==> src/rtl/peridot_pfc_uart_pkg.sv <==
// Shared definitions for the PERIDOT pin-function-controller UART:
// register map, status bit positions and the frame FSM encoding.
package peridot_pfc_uart_pkg;

    localparam int unsigned DIV_W  = 16;
    localparam int unsigned BYTE_W = 8;
    localparam int unsigned BUS_W  = 32;
    localparam int unsigned FUNC_W = 8;

    localparam logic [1:0] REG_DATA = 2'd0;
    localparam logic [1:0] REG_STAT = 2'd1;
    localparam logic [1:0] REG_DIV  = 2'd2;

    localparam int unsigned STAT_TXREADY = 0;
    localparam int unsigned STAT_RXVALID = 1;
    localparam int unsigned STAT_OVERRUN = 2;
    localparam int unsigned STAT_FERR    = 3;
    localparam int unsigned STAT_RXIE    = 8;
    localparam int unsigned STAT_TXIE    = 9;

    typedef enum logic [1:0] {
        UART_IDLE  = 2'd0,
        UART_START = 2'd1,
        UART_DATA  = 2'd2,
        UART_STOP  = 2'd3
    } uart_state_e;

endpackage

==> src/rtl/peridot_pfc_uart_rx.sv <==
// 8N1 receiver: 2-FF synchronizer, start-edge detect with mid-bit glitch
// rejection, LSB-first data capture and stop-bit check.
module peridot_pfc_uart_rx
    import peridot_pfc_uart_pkg::*;
(
    input  logic              clk,
    input  logic              rst_n,
    input  logic              i_rxd,
    input  logic [DIV_W-1:0]  i_divider,
    output logic [BYTE_W-1:0] o_rx_byte,
    output logic              o_rx_done,
    output logic              o_rx_ferr
);

    localparam int unsigned HALF_W = DIV_W + 1;

    logic [1:0]        r_sync;
    logic              r_prev;
    uart_state_e       r_state,  w_state_nxt;
    logic [DIV_W-1:0]  r_cnt,    w_cnt_nxt;
    logic [DIV_W-1:0]  r_div,    w_div_nxt;
    logic [2:0]        r_bit,    w_bit_nxt;
    logic [BYTE_W-1:0] r_shift,  w_shift_nxt;
    logic              r_done,   w_done_nxt;
    logic              r_ferr,   w_ferr_nxt;

    logic              w_rxd;
    logic              w_fall;
    logic [DIV_W-1:0]  w_half;
    logic              w_bit_end;

    assign w_rxd     = r_sync[1];
    assign w_fall    = r_prev & ~w_rxd;
    assign w_half    = DIV_W'((HALF_W'(r_div) + HALF_W'(1)) >> 1);
    assign w_bit_end = (r_cnt == r_div);

    always_ff @(posedge clk or negedge rst_n) begin
        if (!rst_n) begin
            r_sync <= 2'b11;
            r_prev <= 1'b1;
        end else begin
            r_sync <= {r_sync[0], i_rxd};
            r_prev <= w_rxd;
        end
    end

    always_ff @(posedge clk or negedge rst_n) begin
        if (!rst_n) begin
            r_state <= UART_IDLE;
            r_cnt   <= '0;
            r_div   <= '0;
            r_bit   <= '0;
            r_shift <= '0;
            r_done  <= 1'b0;
            r_ferr  <= 1'b0;
        end else begin
            r_state <= w_state_nxt;
            r_cnt   <= w_cnt_nxt;
            r_div   <= w_div_nxt;
            r_bit   <= w_bit_nxt;
            r_shift <= w_shift_nxt;
            r_done  <= w_done_nxt;
            r_ferr  <= w_ferr_nxt;
        end
    end

    // With a zero divider the mid-bit offset is 0, so the edge cycle itself is the start sample.
    always_comb begin
        w_state_nxt = r_state;
        w_cnt_nxt   = r_cnt;
        w_div_nxt   = r_div;
        w_bit_nxt   = r_bit;
        w_shift_nxt = r_shift;
        w_done_nxt  = 1'b0;
        w_ferr_nxt  = 1'b0;
        case (r_state)
            UART_IDLE: begin
                if (w_fall) begin
                    w_div_nxt = i_divider;
                    w_bit_nxt = '0;
                    if (i_divider == '0) begin
                        w_state_nxt = UART_DATA;
                        w_cnt_nxt   = '0;
                    end else begin
                        w_state_nxt = UART_START;
                        w_cnt_nxt   = DIV_W'(1);
                    end
                end
            end
            UART_START: begin
                if (r_cnt == w_half) begin
                    w_cnt_nxt   = '0;
                    w_state_nxt = w_rxd ? UART_IDLE : UART_DATA;
                end else begin
                    w_cnt_nxt = r_cnt + DIV_W'(1);
                end
            end
            UART_DATA: begin
                if (w_bit_end) begin
                    w_cnt_nxt   = '0;
                    w_shift_nxt = {w_rxd, r_shift[BYTE_W-1:1]};
                    if (r_bit == 3'd7) begin
                        w_state_nxt = UART_STOP;
                    end else begin
                        w_bit_nxt = r_bit + 3'd1;
                    end
                end else begin
                    w_cnt_nxt = r_cnt + DIV_W'(1);
                end
            end
            UART_STOP: begin
                if (w_bit_end) begin
                    w_cnt_nxt   = '0;
                    w_state_nxt = UART_IDLE;
                    w_done_nxt  = w_rxd;
                    w_ferr_nxt  = ~w_rxd;
                end else begin
                    w_cnt_nxt = r_cnt + DIV_W'(1);
                end
            end
            default: w_state_nxt = UART_IDLE;
        endcase
    end

    assign o_rx_byte = r_shift;
    assign o_rx_done = r_done;
    assign o_rx_ferr = r_ferr;

endmodule

==> src/rtl/peridot_pfc_uart.sv <==
// Avalon-MM 8N1 UART on the function side of the PERIDOT pin controller:
// register file, TX frame FSM and function-bus mapping.
module peridot_pfc_uart
    import peridot_pfc_uart_pkg::*;
#(
    parameter logic [15:0] DEFAULT_DIVIDER = 16'd867,
    parameter int unsigned RXD_FUNC_BIT    = 1,
    parameter int unsigned TXD_FUNC_BIT    = 0
) (
    input  logic        csi_clk,
    input  logic        rsi_reset_n,
    input  logic [1:0]  avs_address,
    input  logic        avs_read,
    output logic [31:0] avs_readdata,
    input  logic        avs_write,
    input  logic [31:0] avs_writedata,
    output logic        ins_irq,
    input  logic [7:0]  coe_function_din,
    output logic [7:0]  coe_function_dout,
    output logic [7:0]  coe_function_oe
);

    logic [DIV_W-1:0]  r_divider;
    logic [BYTE_W-1:0] r_rx_byte;
    logic              r_rxvalid;
    logic              r_overrun;
    logic              r_ferr;
    logic              r_rxie;
    logic              r_txie;
    logic              r_irq;

    uart_state_e       r_tx_state, w_tx_state_nxt;
    logic [DIV_W-1:0]  r_tx_cnt,   w_tx_cnt_nxt;
    logic [DIV_W-1:0]  r_tx_div,   w_tx_div_nxt;
    logic [BYTE_W-1:0] r_tx_shift, w_tx_shift_nxt;
    logic [2:0]        r_tx_bit,   w_tx_bit_nxt;
    logic              r_txd,      w_txd_nxt;
    logic              r_txready,  w_txready_nxt;

    logic              w_wr_data;
    logic              w_wr_stat;
    logic              w_wr_div;
    logic              w_rd_data;
    logic              w_tx_tick;
    logic [BYTE_W-1:0] w_rx_byte;
    logic              w_rx_done;
    logic              w_rx_ferr;
    logic [BUS_W-1:0]  w_stat;
    logic              w_unused;

    assign w_wr_data = avs_write & (avs_address == REG_DATA);
    assign w_wr_stat = avs_write & (avs_address == REG_STAT);
    assign w_wr_div  = avs_write & (avs_address == REG_DIV);
    assign w_rd_data = avs_read  & (avs_address == REG_DATA);
    assign w_tx_tick = (r_tx_cnt == r_tx_div);
    assign w_unused  = &{1'b0, avs_writedata[31:16], coe_function_din};

    peridot_pfc_uart_rx u_rx (
        .clk       (csi_clk),
        .rst_n     (rsi_reset_n),
        .i_rxd     (coe_function_din[RXD_FUNC_BIT]),
        .i_divider (r_divider),
        .o_rx_byte (w_rx_byte),
        .o_rx_done (w_rx_done),
        .o_rx_ferr (w_rx_ferr)
    );

    // Register file; hardware set beats a same-cycle read clear or W1C.
    always_ff @(posedge csi_clk or negedge rsi_reset_n) begin
        if (!rsi_reset_n) begin
            r_divider <= DEFAULT_DIVIDER;
            r_rx_byte <= '0;
            r_rxvalid <= 1'b0;
            r_overrun <= 1'b0;
            r_ferr    <= 1'b0;
            r_rxie    <= 1'b0;
            r_txie    <= 1'b0;
            r_irq     <= 1'b0;
        end else begin
            if (w_wr_div) begin
                r_divider <= avs_writedata[DIV_W-1:0];
            end
            if (w_wr_stat) begin
                r_rxie <= avs_writedata[STAT_RXIE];
                r_txie <= avs_writedata[STAT_TXIE];
            end
            if (w_rx_done) begin
                r_rx_byte <= w_rx_byte;
            end
            r_rxvalid <= w_rx_done | (r_rxvalid & ~w_rd_data);
            r_overrun <= (w_rx_done & r_rxvalid & ~w_rd_data)
                       | (r_overrun & ~(w_wr_stat & avs_writedata[STAT_OVERRUN]));
            r_ferr    <= w_rx_ferr
                       | (r_ferr & ~(w_wr_stat & avs_writedata[STAT_FERR]));
            r_irq     <= (r_rxie & r_rxvalid) | (r_txie & r_txready);
        end
    end

    always_ff @(posedge csi_clk or negedge rsi_reset_n) begin
        if (!rsi_reset_n) begin
            r_tx_state <= UART_IDLE;
            r_tx_cnt   <= '0;
            r_tx_div   <= '0;
            r_tx_shift <= '0;
            r_tx_bit   <= '0;
            r_txd      <= 1'b1;
            r_txready  <= 1'b1;
        end else begin
            r_tx_state <= w_tx_state_nxt;
            r_tx_cnt   <= w_tx_cnt_nxt;
            r_tx_div   <= w_tx_div_nxt;
            r_tx_shift <= w_tx_shift_nxt;
            r_tx_bit   <= w_tx_bit_nxt;
            r_txd      <= w_txd_nxt;
            r_txready  <= w_txready_nxt;
        end
    end

    // TX frame: divider captured at frame start, each bit held until the counter reaches it.
    always_comb begin
        w_tx_state_nxt = r_tx_state;
        w_tx_cnt_nxt   = r_tx_cnt;
        w_tx_div_nxt   = r_tx_div;
        w_tx_shift_nxt = r_tx_shift;
        w_tx_bit_nxt   = r_tx_bit;
        w_txd_nxt      = r_txd;
        w_txready_nxt  = r_txready;
        case (r_tx_state)
            UART_IDLE: begin
                if (w_wr_data) begin
                    w_tx_state_nxt = UART_START;
                    w_tx_cnt_nxt   = '0;
                    w_tx_div_nxt   = r_divider;
                    w_tx_shift_nxt = avs_writedata[BYTE_W-1:0];
                    w_tx_bit_nxt   = '0;
                    w_txd_nxt      = 1'b0;
                    w_txready_nxt  = 1'b0;
                end
            end
            UART_START: begin
                if (w_tx_tick) begin
                    w_tx_state_nxt = UART_DATA;
                    w_tx_cnt_nxt   = '0;
                    w_txd_nxt      = r_tx_shift[0];
                end else begin
                    w_tx_cnt_nxt = r_tx_cnt + DIV_W'(1);
                end
            end
            UART_DATA: begin
                if (w_tx_tick) begin
                    w_tx_cnt_nxt = '0;
                    if (r_tx_bit == 3'd7) begin
                        w_tx_state_nxt = UART_STOP;
                        w_txd_nxt      = 1'b1;
                    end else begin
                        w_tx_bit_nxt   = r_tx_bit + 3'd1;
                        w_tx_shift_nxt = {1'b0, r_tx_shift[BYTE_W-1:1]};
                        w_txd_nxt      = r_tx_shift[1];
                    end
                end else begin
                    w_tx_cnt_nxt = r_tx_cnt + DIV_W'(1);
                end
            end
            UART_STOP: begin
                if (w_tx_tick) begin
                    w_tx_state_nxt = UART_IDLE;
                    w_tx_cnt_nxt   = '0;
                    w_txready_nxt  = 1'b1;
                end else begin
                    w_tx_cnt_nxt = r_tx_cnt + DIV_W'(1);
                end
            end
            default: w_tx_state_nxt = UART_IDLE;
        endcase
    end

    always_comb begin
        w_stat               = '0;
        w_stat[STAT_TXREADY] = r_txready;
        w_stat[STAT_RXVALID] = r_rxvalid;
        w_stat[STAT_OVERRUN] = r_overrun;
        w_stat[STAT_FERR]    = r_ferr;
        w_stat[STAT_RXIE]    = r_rxie;
        w_stat[STAT_TXIE]    = r_txie;
    end

    always_comb begin
        avs_readdata = '0;
        case (avs_address)
            REG_DATA: avs_readdata = {{(BUS_W-BYTE_W){1'b0}}, r_rx_byte};
            REG_STAT: avs_readdata = w_stat;
            REG_DIV:  avs_readdata = {{(BUS_W-DIV_W){1'b0}}, r_divider};
            default:  avs_readdata = '0;
        endcase
    end

    always_comb begin
        coe_function_dout               = '0;
        coe_function_oe                 = '0;
        coe_function_dout[TXD_FUNC_BIT] = r_txd;
        coe_function_oe[TXD_FUNC_BIT]   = 1'b1;
    end

    assign ins_irq = r_irq;

endmodule
==> config.mk <==
export PLATFORM = asap7
export DESIGN_NAME = peridot_pfc_uart
export DESIGN_NICKNAME = d
export VERILOG_FILES = /design/src/rtl/peridot_pfc_uart_pkg.sv /design/src/rtl/peridot_pfc_uart_rx.sv /design/src/rtl/peridot_pfc_uart.sv
export SDC_FILE = /design/constraint.sdc
export NUM_CORES = 1
export LEC_CHECK = 0
export BUFFER_PORTS_ARGS = -buffer_cell BUFx2_ASAP7_75t_R
export CORE_MARGIN = 1
export CORE_UTILIZATION = 55
export CORNER = BC
export CTS_BUF_LIST = BUFx4_ASAP7_75t_R BUFx8_ASAP7_75t_R BUFx16f_ASAP7_75t_R
export DETAILED_ROUTE_END_ITERATION = 6
export GPL_ROUTABILITY_DRIVEN = 0
export PLACE_DENSITY = 0.8
export SYNTH_ARGS = -nofsm -noshare
export SYNTH_HDL_FRONTEND = slang
export SYNTH_SLANG_ARGS = --single-unit
==> constraint.sdc <==
# times in ps, capacitances in fF
create_clock -name csi_clk -period 475 [get_ports csi_clk]
set_input_delay 47.5 -clock csi_clk [delete_from_list [all_inputs] [get_ports csi_clk]]
set_output_delay 47.5 -clock csi_clk [all_outputs]
set_load 3 [all_outputs]
==> results of run 1 <==
[registers in the layout, indices dropped and copies added (netlist names)]
signal	cells
u_rx.r_bit	3
u_rx.r_sync	2
u_rx.r_prev	1
r_rxie	1
u_rx.o_rx_done	1
r_divider	16
r_tx_shift	8
r_overrun	1
r_rx_byte	8
u_rx.o_rx_byte	8
r_txie	1
r_tx_div	16
u_rx.r_div	16
r_txready	1
r_tx_bit	3
r_ferr	1
r_tx_cnt	16
r_txd	1
r_tx_state	2
u_rx.r_cnt	16
u_rx.r_state	2
ins_irq	1
r_rxvalid	1
u_rx.o_rx_ferr	1
[area by class of cell]
class / instances / share of cell area (%)
multi-input combinational: 457 / 40.35
sequential: 127 / 39.24
tie: 158 / 5.633
timing repair buffer: 82 / 5.146
clock buffer: 18 / 4.350
tap: 100 / 2.377
clock inverter: 14 / 1.581
inverter: 37 / 1.319
[metal layers]
layer | wire, um | part of all wire (%) | global-route usage (%) | up-vias
M1 | - | - | - | 2504
M2 | 669 | 34 | 21.09 | 3808
M3 | 1078 | 54 | 21.68 | 414
M4 | 176 | 8.9 | 3.371 | 74
M5 | 58 | 2.9 | 2.462 | 0
M6 | 0 | 0 | 0 | 0
M7 | 0 | 0 | 0 | -
[worst min-delay path: cells and delay by family]
| family | cells | cell delay (ps) |
|---|---|---|
| buffers and inverters | 4 | 47 |
[synth_stat cells (all sizes together)]
| cell type | number |
|---|---|
| OR5 | 8 |
| NOR2 | 31 |
| AND2 | 43 |
| OR3 | 23 |
| OAI21 | 8 |
| AO22 | 2 |
| AND5 | 5 |
| DFFASRHQN | 127 |
| OR2 | 21 |
| AND4 | 8 |
| XNOR2 | 39 |
| AO221 | 1 |
| NAND3 | 1 |
| OA211 | 15 |
| INV | 37 |
| AO32 | 1 |
| AOI22 | 1 |
| AND3 | 31 |
| TIEHI | 1 |
| NAND2 | 66 |
| NOR3 | 1 |
| AO21 | 36 |
| OA21 | 30 |
| TIELO | 1 |
| AOI21 | 41 |
| AOI211 | 3 |
| BUF | 66 |
| OA22 | 1 |
| OAI22 | 7 |
| OR4 | 9 |
| XOR2 | 25 |
[per-stage QoR]
step | cells | setup WS (ps)
6_report | 993 | 144.3
5_1_grt | 993 | 137.8
4_1_cts | 993 | 145.2
3_5_place_dp | 921 | 145.2
3_3_place_gp | 920 | 147.6
2_1_floorplan | 845 | 177.4
[kinds of logic after synthesis]
logic type | Yosys count
other | 2
flip-flops | 127
AO/OA/AOI/OAI | 146
AND/OR/NAND/NOR | 247
XOR/XNOR | 64
buffers and inverters | 103
[worst min path at each step]
| stage | end | slack, ps | cells after the start |
|---|---|---|---|
| floorplan | r_divider[0] | 22 | 0 |
| global placement | u_rx.r_sync[1] | 32 | 1 |
| detailed placement | u_rx.r_sync[1] | 31 | 1 |
| CTS | u_rx.r_sync[0] | 0.8 | 4 |
| global route | u_rx.r_sync[0] | 2 | 4 |
| finish | u_rx.r_sync[0] | 4 | 4 |
[power breakdown]
group	internal [mW]	total [mW]	switching, mW
clock	0.354	0.571	0.218
combinational	0.331	0.540	0.208
sequential	0.465	0.624	0.159
total	1.15	1.73	0.585
==> results by group, run 1 <==
Outcome
  • Status: finished clean

Placed design
  • I/O Buffers: 40
  • Dpl hpwl: 1.433 mm
  • Area post-placement: 112.5 um2

Timing
  • RSZ-0062 raised after global routing: no
  • Fmax: 3024 MHz
  • Slew headroom: 33.44%
  • Final setup viols: 0
  • Final hold violations: 0
  • Final setup TNS: 0 ps
  • Fin crit share: 69.62%
  • Final hold slack: 3.697 ps
  • Worst Skew: 6.715 ps
  • Final min period: 330.7 ps
  • Fin. max-slew vios: 0
  • Worst slew pin tran: 213.0 ps

Logic synthesis
  • Post-synth top area cell: DFFASRHQNx1
  • Synth Register Bits: 127
  • XOR/XNOR share of the synthesized area: 9.826%
  • Sequential area share after synthesis: 46.02%
  • Main combinational cell family by area after synthesis: simple AND/OR/NAND/NOR gates
  • Yosys cell types: 41
  • Top area cells in the synthesized netlist: DFFASRHQNx1 (46%), XNOR2x2 (5.8%), NAND2x1 (5.4%)
  • Synth Warn #: 1
  • Synthesized area: 104.6 um2
  • Adder-Cell Fraction of Synth Area: 0%
  • Yosys top cell area share: 46.02%
  • Post-Syn Area per Cell: 0.1518 um2
  • Simple-gate share of the synthesized area: 22.15%
  • Complex-gate fraction of the synthesized area: 15.34%
  • Post-Synthesis Cells: 689

Worst setup path
  • R2R setup slack: 144 ps
  • R2r startpoint: r_tx_state[0]
  • Critical Path End: r_tx_cnt[15]
  • Top delay family on crit path: simple AND/OR/NAND/NOR gates
  • Buf/Inv on CP: 0
  • R2R Path End: r_tx_cnt[15]
  • Crit-path cells: NAND2x2 > AOI21x1 > OR5x1 > OR4x1 > OR3x1 > OR5x1 > XOR2x2 > AND2x2
  • R2R depth: 8
  • Crit-path max FO: 9
  • Crit path kind: reg2reg
  • Worst endpoint required time: 536 ps
  • WP data arrival: 392 ps
  • CP most frequent cell: OR5x1
  • CP startpoint: r_tx_state[0]
  • Critical path depth: 8
  • Crit-path max cell delay: 67 ps
  • Slowest CP cell: DFFASRHQNx1
  • CP endpoint kind: register
  • Startpoint Class: register

Layout
  • FF+latch area: 48.14 um2
  • Filler cell count: 879
  • Nets: 926
  • Final core occ: 66.25%
  • Final Cell Area: 122.7 um2
  • Area growth from synthesis to layout: 17.27%
  • Ant diodes: 0
  • Most frequent cells in the layout: TIEHIx1 (128), DFFASRHQNx1 (127), BUFx2 (79)
  • Multi-input logic area: 49.50 um2
  • Most common cell after layout, fill and taps aside: TIEHIx1
  • Layout cell share with drive strength beyond 1: 33.03%

Detailed routing
  • DR vias/cell: 6.848
  • DRC: 0
  • Via count: 6800
  • Antenna-violating nets left: 0
  • Initial DRC count: 167
  • Final WL: 1.982 mm
  • First drt pass iteration count: 4
  • Avg WL per Cell: 1.996 um

Floorplanning
  • Die Height: 15.79 um
  • Std cell rows: 50
  • Core Box Area: 185.2 um2
  • Die footprint: 249.4 um2
  • Initial Utilization: 56.50%
  • Ports: 95
  • Die width: 15.79 um

CTS
  • CTS Buffer Depth: 2
  • TritonCTS buffer count: 17
  • Clk slew on worst S/H paths: 11 ps
  • # hold bufs at CTS: 40
  • Setup bufs post-CTS: 0
  • H-tree depth: 4
  • Clk sink count: 127
  • Root Buffer: BUFx4
  • CTS tree: built
  • Worst-Skew Late Latency: 79 ps
  • Cts repair resizes: 0

GRT
  • First-pass GRT wire length: 3.171 mm
  • Vias in the first global route: 6450
  • Largest net degree at the start of global routing: 57
  • GRT Total Usage: 9.968%
  • GRT overflow: 0

Job
  • Max_cap viols: 0

Pwr
  • Worst VDD drop: 4.739 mV
  • LEAKAGE: 63.09 nW
  • Total power: 1.735 mW
  • Pwr dens: 14140 mW/mm2

Worst hold path
  • Worst min path class: in2reg
  • Hold Crit Start: coe_function_din[1]
Power figures use the tool's default switching activity.
==> inputs of run 2 (changes only) <==
- clock period: 475 -> 315 ps (I/O delays scaled with it)
==> run 2 against run 1 <==
Effect of this change: critical path depth unchanged; worst setup slack lost 130 ps; core utilization is 2.7 points higher; largest power group is now combinational logic; power increased by 56%; die area is the same.
==> results by group, run 2 (synthesized netlist as in run 1, its figures left out) <==
Outcome
  • Status: finished clean

Worst setup path
  • Startpoint Class: register
  • R2R Path End: u_rx.r_cnt[1]
  • Slowest CP cell: OR4x2
  • WP data arrival: 375 ps (-17 ps)
  • R2r startpoint: u_rx.r_div[1]
  • Crit path kind: reg2reg
  • Crit-path max cell delay: 42 ps (-25 ps)
  • CP endpoint kind: register
  • R2R setup slack: 9 ps (-135 ps)
  • Crit-path cells: OR4x2 > OR3x2 > OR5x1 > XNOR2x1 > AND5x1 > AOI211x1 > OR2x2 > OA211x2
  • Worst endpoint required time: 385 ps (-152 ps)
  • Crit-path max FO: 17 (+8)
  • R2R depth: 8 (unchanged)

Job
  • Max_cap viols: 0 (unchanged)

Detailed routing
  • WL M3: 1.102 mm (+2.2%)
  • DRT M2 WL: 689 um (+3.0%)
  • Via count: 7098 (+4.4%)
  • DR WL M4: 163 um (-7.4%)
  • First drt pass iteration count: 4 (unchanged)
  • Max Used Layer: M5
  • Avg WL per Cell: 1.918 um (-3.9%)
  • Antenna-violating nets left: 0 (unchanged)
  • Final WL: 2.016 mm (+1.7%)
  • DR vias/cell: 6.754 (-1.4%)
  • DRC: 0 (unchanged)
  • Initial DRC count: 141 (-16%)

Timing
  • Fin. max-slew vios: 0 (unchanged)
  • Slew headroom: 50.52% (+17 points)
  • Final hold slack: 2.848 ps (-0.8491 ps)
  • Worst Skew: 6.334 ps (-0.3812 ps)
  • Fin crit share: 97.02% (+27 points)
  • Final min period: 305.6 ps (-25.08 ps)
  • Fmax: 3272 MHz (+8.2%)
  • Final setup viols: 0 (unchanged)
  • Final hold violations: 0 (unchanged)
  • Final setup TNS: 0 ps (unchanged)
  • Worst slew pin tran: 158.4 ps (-54.66 ps)
  • RSZ-0062 raised after global routing: no

Layout
  • Filler cell count: 823 (-6.4%)
  • Most frequent cells in the layout: TIEHIx1 (128), DFFASRHQNx1 (127), BUFx2 (113)
  • Nets: 984 (+6.3%)
  • Final core occ: 68.94% (+2.7 points)
  • Ant diodes: 0 (unchanged)
  • Final Cell Area: 127.7 um2 (+4.1%)
  • Most common cell after layout, fill and taps aside: TIEHIx1
  • Area growth from synthesis to layout: 22.03%
  • Layout cell share with drive strength beyond 1: 37.12% (+4.1 points)

GRT
  • Largest net degree at the start of global routing: 57 (unchanged)
  • Vias in the first global route: 6692 (+3.8%)
  • First-pass GRT wire length: 3.263 mm (+2.9%)
  • GRT overflow: 0 (unchanged)
  • GRT Total Usage: 10.17% (+0.21 points)

Worst hold path
  • WHS Path Cells: 5 (+1)
  • Worst min path class: in2reg
  • Hold Crit Start: avs_writedata[13]
  • Hold Path End: r_divider[13]

Floorplanning
  • Die Height: 15.79 um (unchanged)
  • Ports: 95 (unchanged)
  • Std cell rows: 50 (unchanged)
  • Core Box Area: 185.2 um2 (unchanged)
  • Die footprint: 249.4 um2 (unchanged)
  • Die width: 15.79 um (unchanged)
  • Initial Utilization: 56.50% (unchanged)

Placed design
  • I/O Buffers: 40 (unchanged)
  • Dpl hpwl: 1.476 mm (+3.1%)
  • Area post-placement: 114.4 um2 (+1.7%)

CTS
  • Root Buffer: BUFx4
  • Clk sink count: 127 (unchanged)
  • Setup bufs post-CTS: 0 (unchanged)
  • H-tree depth: 4 (unchanged)
  • CTS Buffer Depth: 2 (unchanged)
  • Worst-Skew Late Latency: 79 ps (about the same)
  • Clk slew on worst S/H paths: 11 ps (about the same)
  • CTS tree: built
  • Cts repair resizes: 0 (unchanged)
  • TritonCTS buffer count: 17 (unchanged)
  • # hold bufs at CTS: 74 (+85%)

Pwr
  • Total power: 2.713 mW (+56%)
  • Pwr dens: 21250 mW/mm2 (+50%)
  • LEAKAGE: 66.66 nW (+5.7%)
  • Worst VDD drop: 7.606 mV (+61%)
==> run 2: changes by cell type in the layout (fill, tap and decap cells not counted), sizes merged <==
cell / delta
BUF: +58
CKINVDC: +2
INV: -2
==> run 2: worst max-delay path by stage <==
stage                        from       endpoint  depth (start not counted)
detailed placement  u_rx.r_div[2]  u_rx.r_cnt[1]                          8
finish              u_rx.r_div[1]  u_rx.r_cnt[1]                          8
global route        u_rx.r_div[2]  u_rx.r_cnt[1]                          8
global placement    u_rx.r_div[2]  u_rx.r_cnt[1]                          8
CTS                 u_rx.r_div[1]  u_rx.r_cnt[1]                          8
floorplan           r_tx_state[1]   r_tx_cnt[15]                          8
==> run 2: layout make-up <==
cell class / instances / area (um2) / share of cell area [%]
flip-flops and latches: 127 / 48.14 / 37.71
tie cells: 158 / 6.911 / 5.413
repair buffers: 140 / 10.66 / 8.349
clock buffers: 18 / 5.409 / 4.237
inverters: 37 / 1.618 / 1.268
multi-input cells: 457 / 49.50 / 38.77
well taps: 100 / 2.916 / 2.284
clock inverters: 14 / 2.508 / 1.964
==> run 2: metal layers <==
metal  GRT usage, %  vias up
M2            22.01     3982
M4            2.671       72
M5            2.792        0
M6                0        0
M1                -     2619
M7                0        -
M3            22.09      425
==> run 2: stage by stage <==
stage          setup WS (ps)  std cells
3_3_place_gp           17.64        945
6_report               9.390       1051
2_1_floorplan          17.56        845
4_1_cts                10.14       1051
3_5_place_dp           12.81        945
5_1_grt                3.565       1051
==> run 2: where the power goes <==
part           internal (mW)  total, mW  switching (mW)
sequential             0.701      0.873           0.173
clock                  0.545      0.885           0.340
combinational          0.559      0.955           0.396
total                   1.80       2.71           0.909
==> run 2: critical path, delay by kind of cell, from the launching register on <==
kind	cells	cell delay, ps
XOR/XNOR	1	11
AO/OA/AOI/OAI	2	59
AND/OR/NAND/NOR	5	183
flip-flops	1	42
==> inputs of run 3 (changes only) <==
- CTS_BUF_LIST: BUFx4_ASAP7_75t_R BUFx8_ASAP7_75t_R BUFx16f_ASAP7_75t_R -> BUFx16f_ASAP7_75t_R
- clock period: 315 -> 314 ps (I/O delays scaled with it)
==> run 3 against run 2 <==
Effect of this change: critical path depth unchanged; highest routed layer unchanged; routed wire length decreased by 3.0%; register-to-register slack about the same; via count shrank 4.6%; core utilization shrank 2.5 points; global-route usage down 0.28 points; power decreased by 1.9%; flip-flop and latch count unchanged.
==> results by group, run 3 (synthesized netlist as in run 1, its figures left out) <==
Worst setup path
  • Buf/Inv on CP: 0 (unchanged)
  • WP data arrival: 342 ps (-33 ps)
  • Crit-path cells: OR4x2 > OR3x2 > OR5x1 > XNOR2x1 > AND5x1 > AOI211x1 > OR2x2 > OA211x2
  • Crit-path max cell delay: 43 ps (about the same)
  • Top delay family on crit path: simple AND/OR/NAND/NOR gates
  • Crit path kind: reg2reg
  • Crit-path max FO: 17 (unchanged)
  • Worst endpoint required time: 352 ps (-33 ps)
  • Startpoint Class: register
  • CP endpoint kind: register
  • Slowest CP cell: OR4x2

Detailed routing
  • Via count: 6773 (-4.6%)
  • Initial DRC count: 150 (+6.4%)
  • DR vias/cell: 6.821 (+0.99%)
  • WL M3: 1.069 mm (-3.0%)
  • Antenna-violating nets left: 0 (unchanged)
  • First drt pass iteration count: 4 (unchanged)
  • Avg WL per Cell: 1.970 um (+2.7%)
  • Max Used Layer: M5
  • Final WL: 1.956 mm (-3.0%)
  • DR WL M4: 161 um (-1.2%)
  • DRC: 0 (unchanged)
  • DRT M2 WL: 675 um (-2.0%)

Layout
  • Ant diodes: 0 (unchanged)
  • Most common cell after layout, fill and taps aside: TIEHIx1
  • Filler-free cell count of the finished design: 993 (-5.5%)
  • Nets: 926 (-5.9%)
  • Final Cell Area: 123.0 um2 (-3.7%)
  • Layout cell share with drive strength beyond 1: 32.92% (-4.2 points)
  • Area growth from synthesis to layout: 17.53%
  • Filler cell count: 852 (+3.5%)
  • Most frequent cells in the layout: TIEHIx1 (128), DFFASRHQNx1 (127), NAND2x1 (65)

Timing
  • Worst slew pin tran: 178.7 ps (+20.37 ps)
  • Fin crit share: 96.99% (about the same)
  • Final WS setup: 9.454 ps (+0.06342 ps)
  • Worst Skew: 9.163 ps (+2.830 ps)
  • Final setup TNS: 0 ps (unchanged)
  • Final min period: 304.5 ps (-1.063 ps)
  • Final setup viols: 0 (unchanged)
  • RSZ-0062 raised after global routing: no
  • Fin. max-slew vios: 0 (unchanged)
  • Slew headroom: 44.15% (-6.4 points)
  • Final hold violations: 0 (unchanged)
  • Fmax: 3284 MHz (+0.35%)

CTS
  • Setup bufs post-CTS: 0 (unchanged)
  • TritonCTS buffer count: 17 (unchanged)
  • H-tree depth: 4 (unchanged)
  • Worst-Skew Late Latency: 51 ps (-29 ps)
  • Root Buffer: BUFx16f
  • Clk sink count: 127 (unchanged)
  • CTS Buffer Depth: 2 (unchanged)
  • CTS tree: built
  • Clk slew on worst S/H paths: 9 ps (about the same)

Floorplanning
  • Core Box Area: 185.2 um2 (unchanged)
  • Die Height: 15.79 um (unchanged)
  • Initial Utilization: 56.50% (unchanged)
  • Die width: 15.79 um (unchanged)
  • Std cell rows: 50 (unchanged)
  • Die footprint: 249.4 um2 (unchanged)
  • Ports: 95 (unchanged)

Worst hold path
  • Worst min path class: in2reg

Pwr
  • LEAKAGE: 64.04 nW (-3.9%)
  • Pwr dens: 21650 mW/mm2 (+1.9%)
  • Worst VDD drop: 9.108 mV (+20%)

GRT
  • Vias in the first global route: 6339 (-5.3%)
  • Largest net degree at the start of global routing: 72 (+26%)
  • GRT overflow: 0 (unchanged)
  • First-pass GRT wire length: 3.170 mm (-2.9%)
  • GRT Total Usage: 9.897% (-0.28 points)

Placed design
  • Area post-placement: 114.4 um2 (unchanged)
  • I/O Buffers: 40 (unchanged)
  • Place WS: 13.10 ps (+0.2966 ps)
  • Placed cell count: 945 (unchanged)
  • Dpl hpwl: 1.450 mm (-1.8%)

Job
  • Max_cap viols: 0 (unchanged)

Outcome
  • Status: finished clean
==> run 3: cell types whose count changed in the layout (fill, tap and decap cells not counted), moves of 2 or more <==
| cell | before | now |
|---|---|---|
| INVx2 | 0 | 3 |
| BUFx2 | 113 | 55 |
| INVx3 | 2 | 0 |
| INVx4 | 1 | 3 |
==> run 3: power breakdown <==
| part | total (mW) | internal, mW | switching (mW) |
|---|---|---|---|
| sequential | 0.874 | 0.704 | 0.170 |
| clock | 0.853 | 0.525 | 0.329 |
| combinational | 0.934 | 0.541 | 0.393 |
| total | 2.66 | 1.77 | 0.892 |
==> run 3: cell type report <==
type                       instances  area [um2]  share of cell area, %
tap                              100       2.916                  2.372
multi-input combinational        457       49.50                  40.26
clock buffer                      17       5.453                  4.435
clock inverter                    15       1.983                  1.613
tie                              158       6.911                  5.621
inverter                          37       1.618                  1.316
sequential                       127       48.14                  39.16
timing repair buffer              82       6.430                  5.229
==> run 3: layer usage <==
| layer | track usage (%) | vias up |
|---|---|---|
| M3 | 21.18 | 421 |
| M6 | 0 | 0 |
| M1 | - | 2503 |
| M4 | 2.894 | 67 |
| M7 | 0 | - |
| M5 | 2.363 | 0 |
| M2 | 21.86 | 3782 |
==> run 3: what timing repair did <==
action                    4_1_cts  5_1_grt
hold endpoints to repair       14        4
hold buffers                   14        2
gates resized for setup         0        0
==> run 3: final timing paths <==
check                                  from              to  slack [ps]  cells past startpoint
hold reg to reg              u_rx.r_sync[0]  u_rx.r_sync[1]          32                      1
max in group asynchronous       rsi_reset_n     r_tx_cnt[1]         196                      2
setup / recovery              u_rx.r_div[1]   u_rx.r_cnt[1]           9                      8
min in group asynchronous       rsi_reset_n    r_rx_byte[5]           9                      1
hold / removal             avs_writedata[3]    r_divider[3]           3                      2
setup reg to reg              u_rx.r_div[1]   u_rx.r_cnt[1]           9                      8
==> run 3: metrics by stage <==
stage	total power, mW	util, %	hold slack [ps]
3_5_place_dp	1.806	61.76	31.96
4_1_cts	2.662	66.32	0.9713
6_report	2.662	66.40	2.506
5_1_grt	2.733	66.40	0.08239
3_3_place_gp	1.786	61.76	31.42
2_1_floorplan	1.696	-	5.608
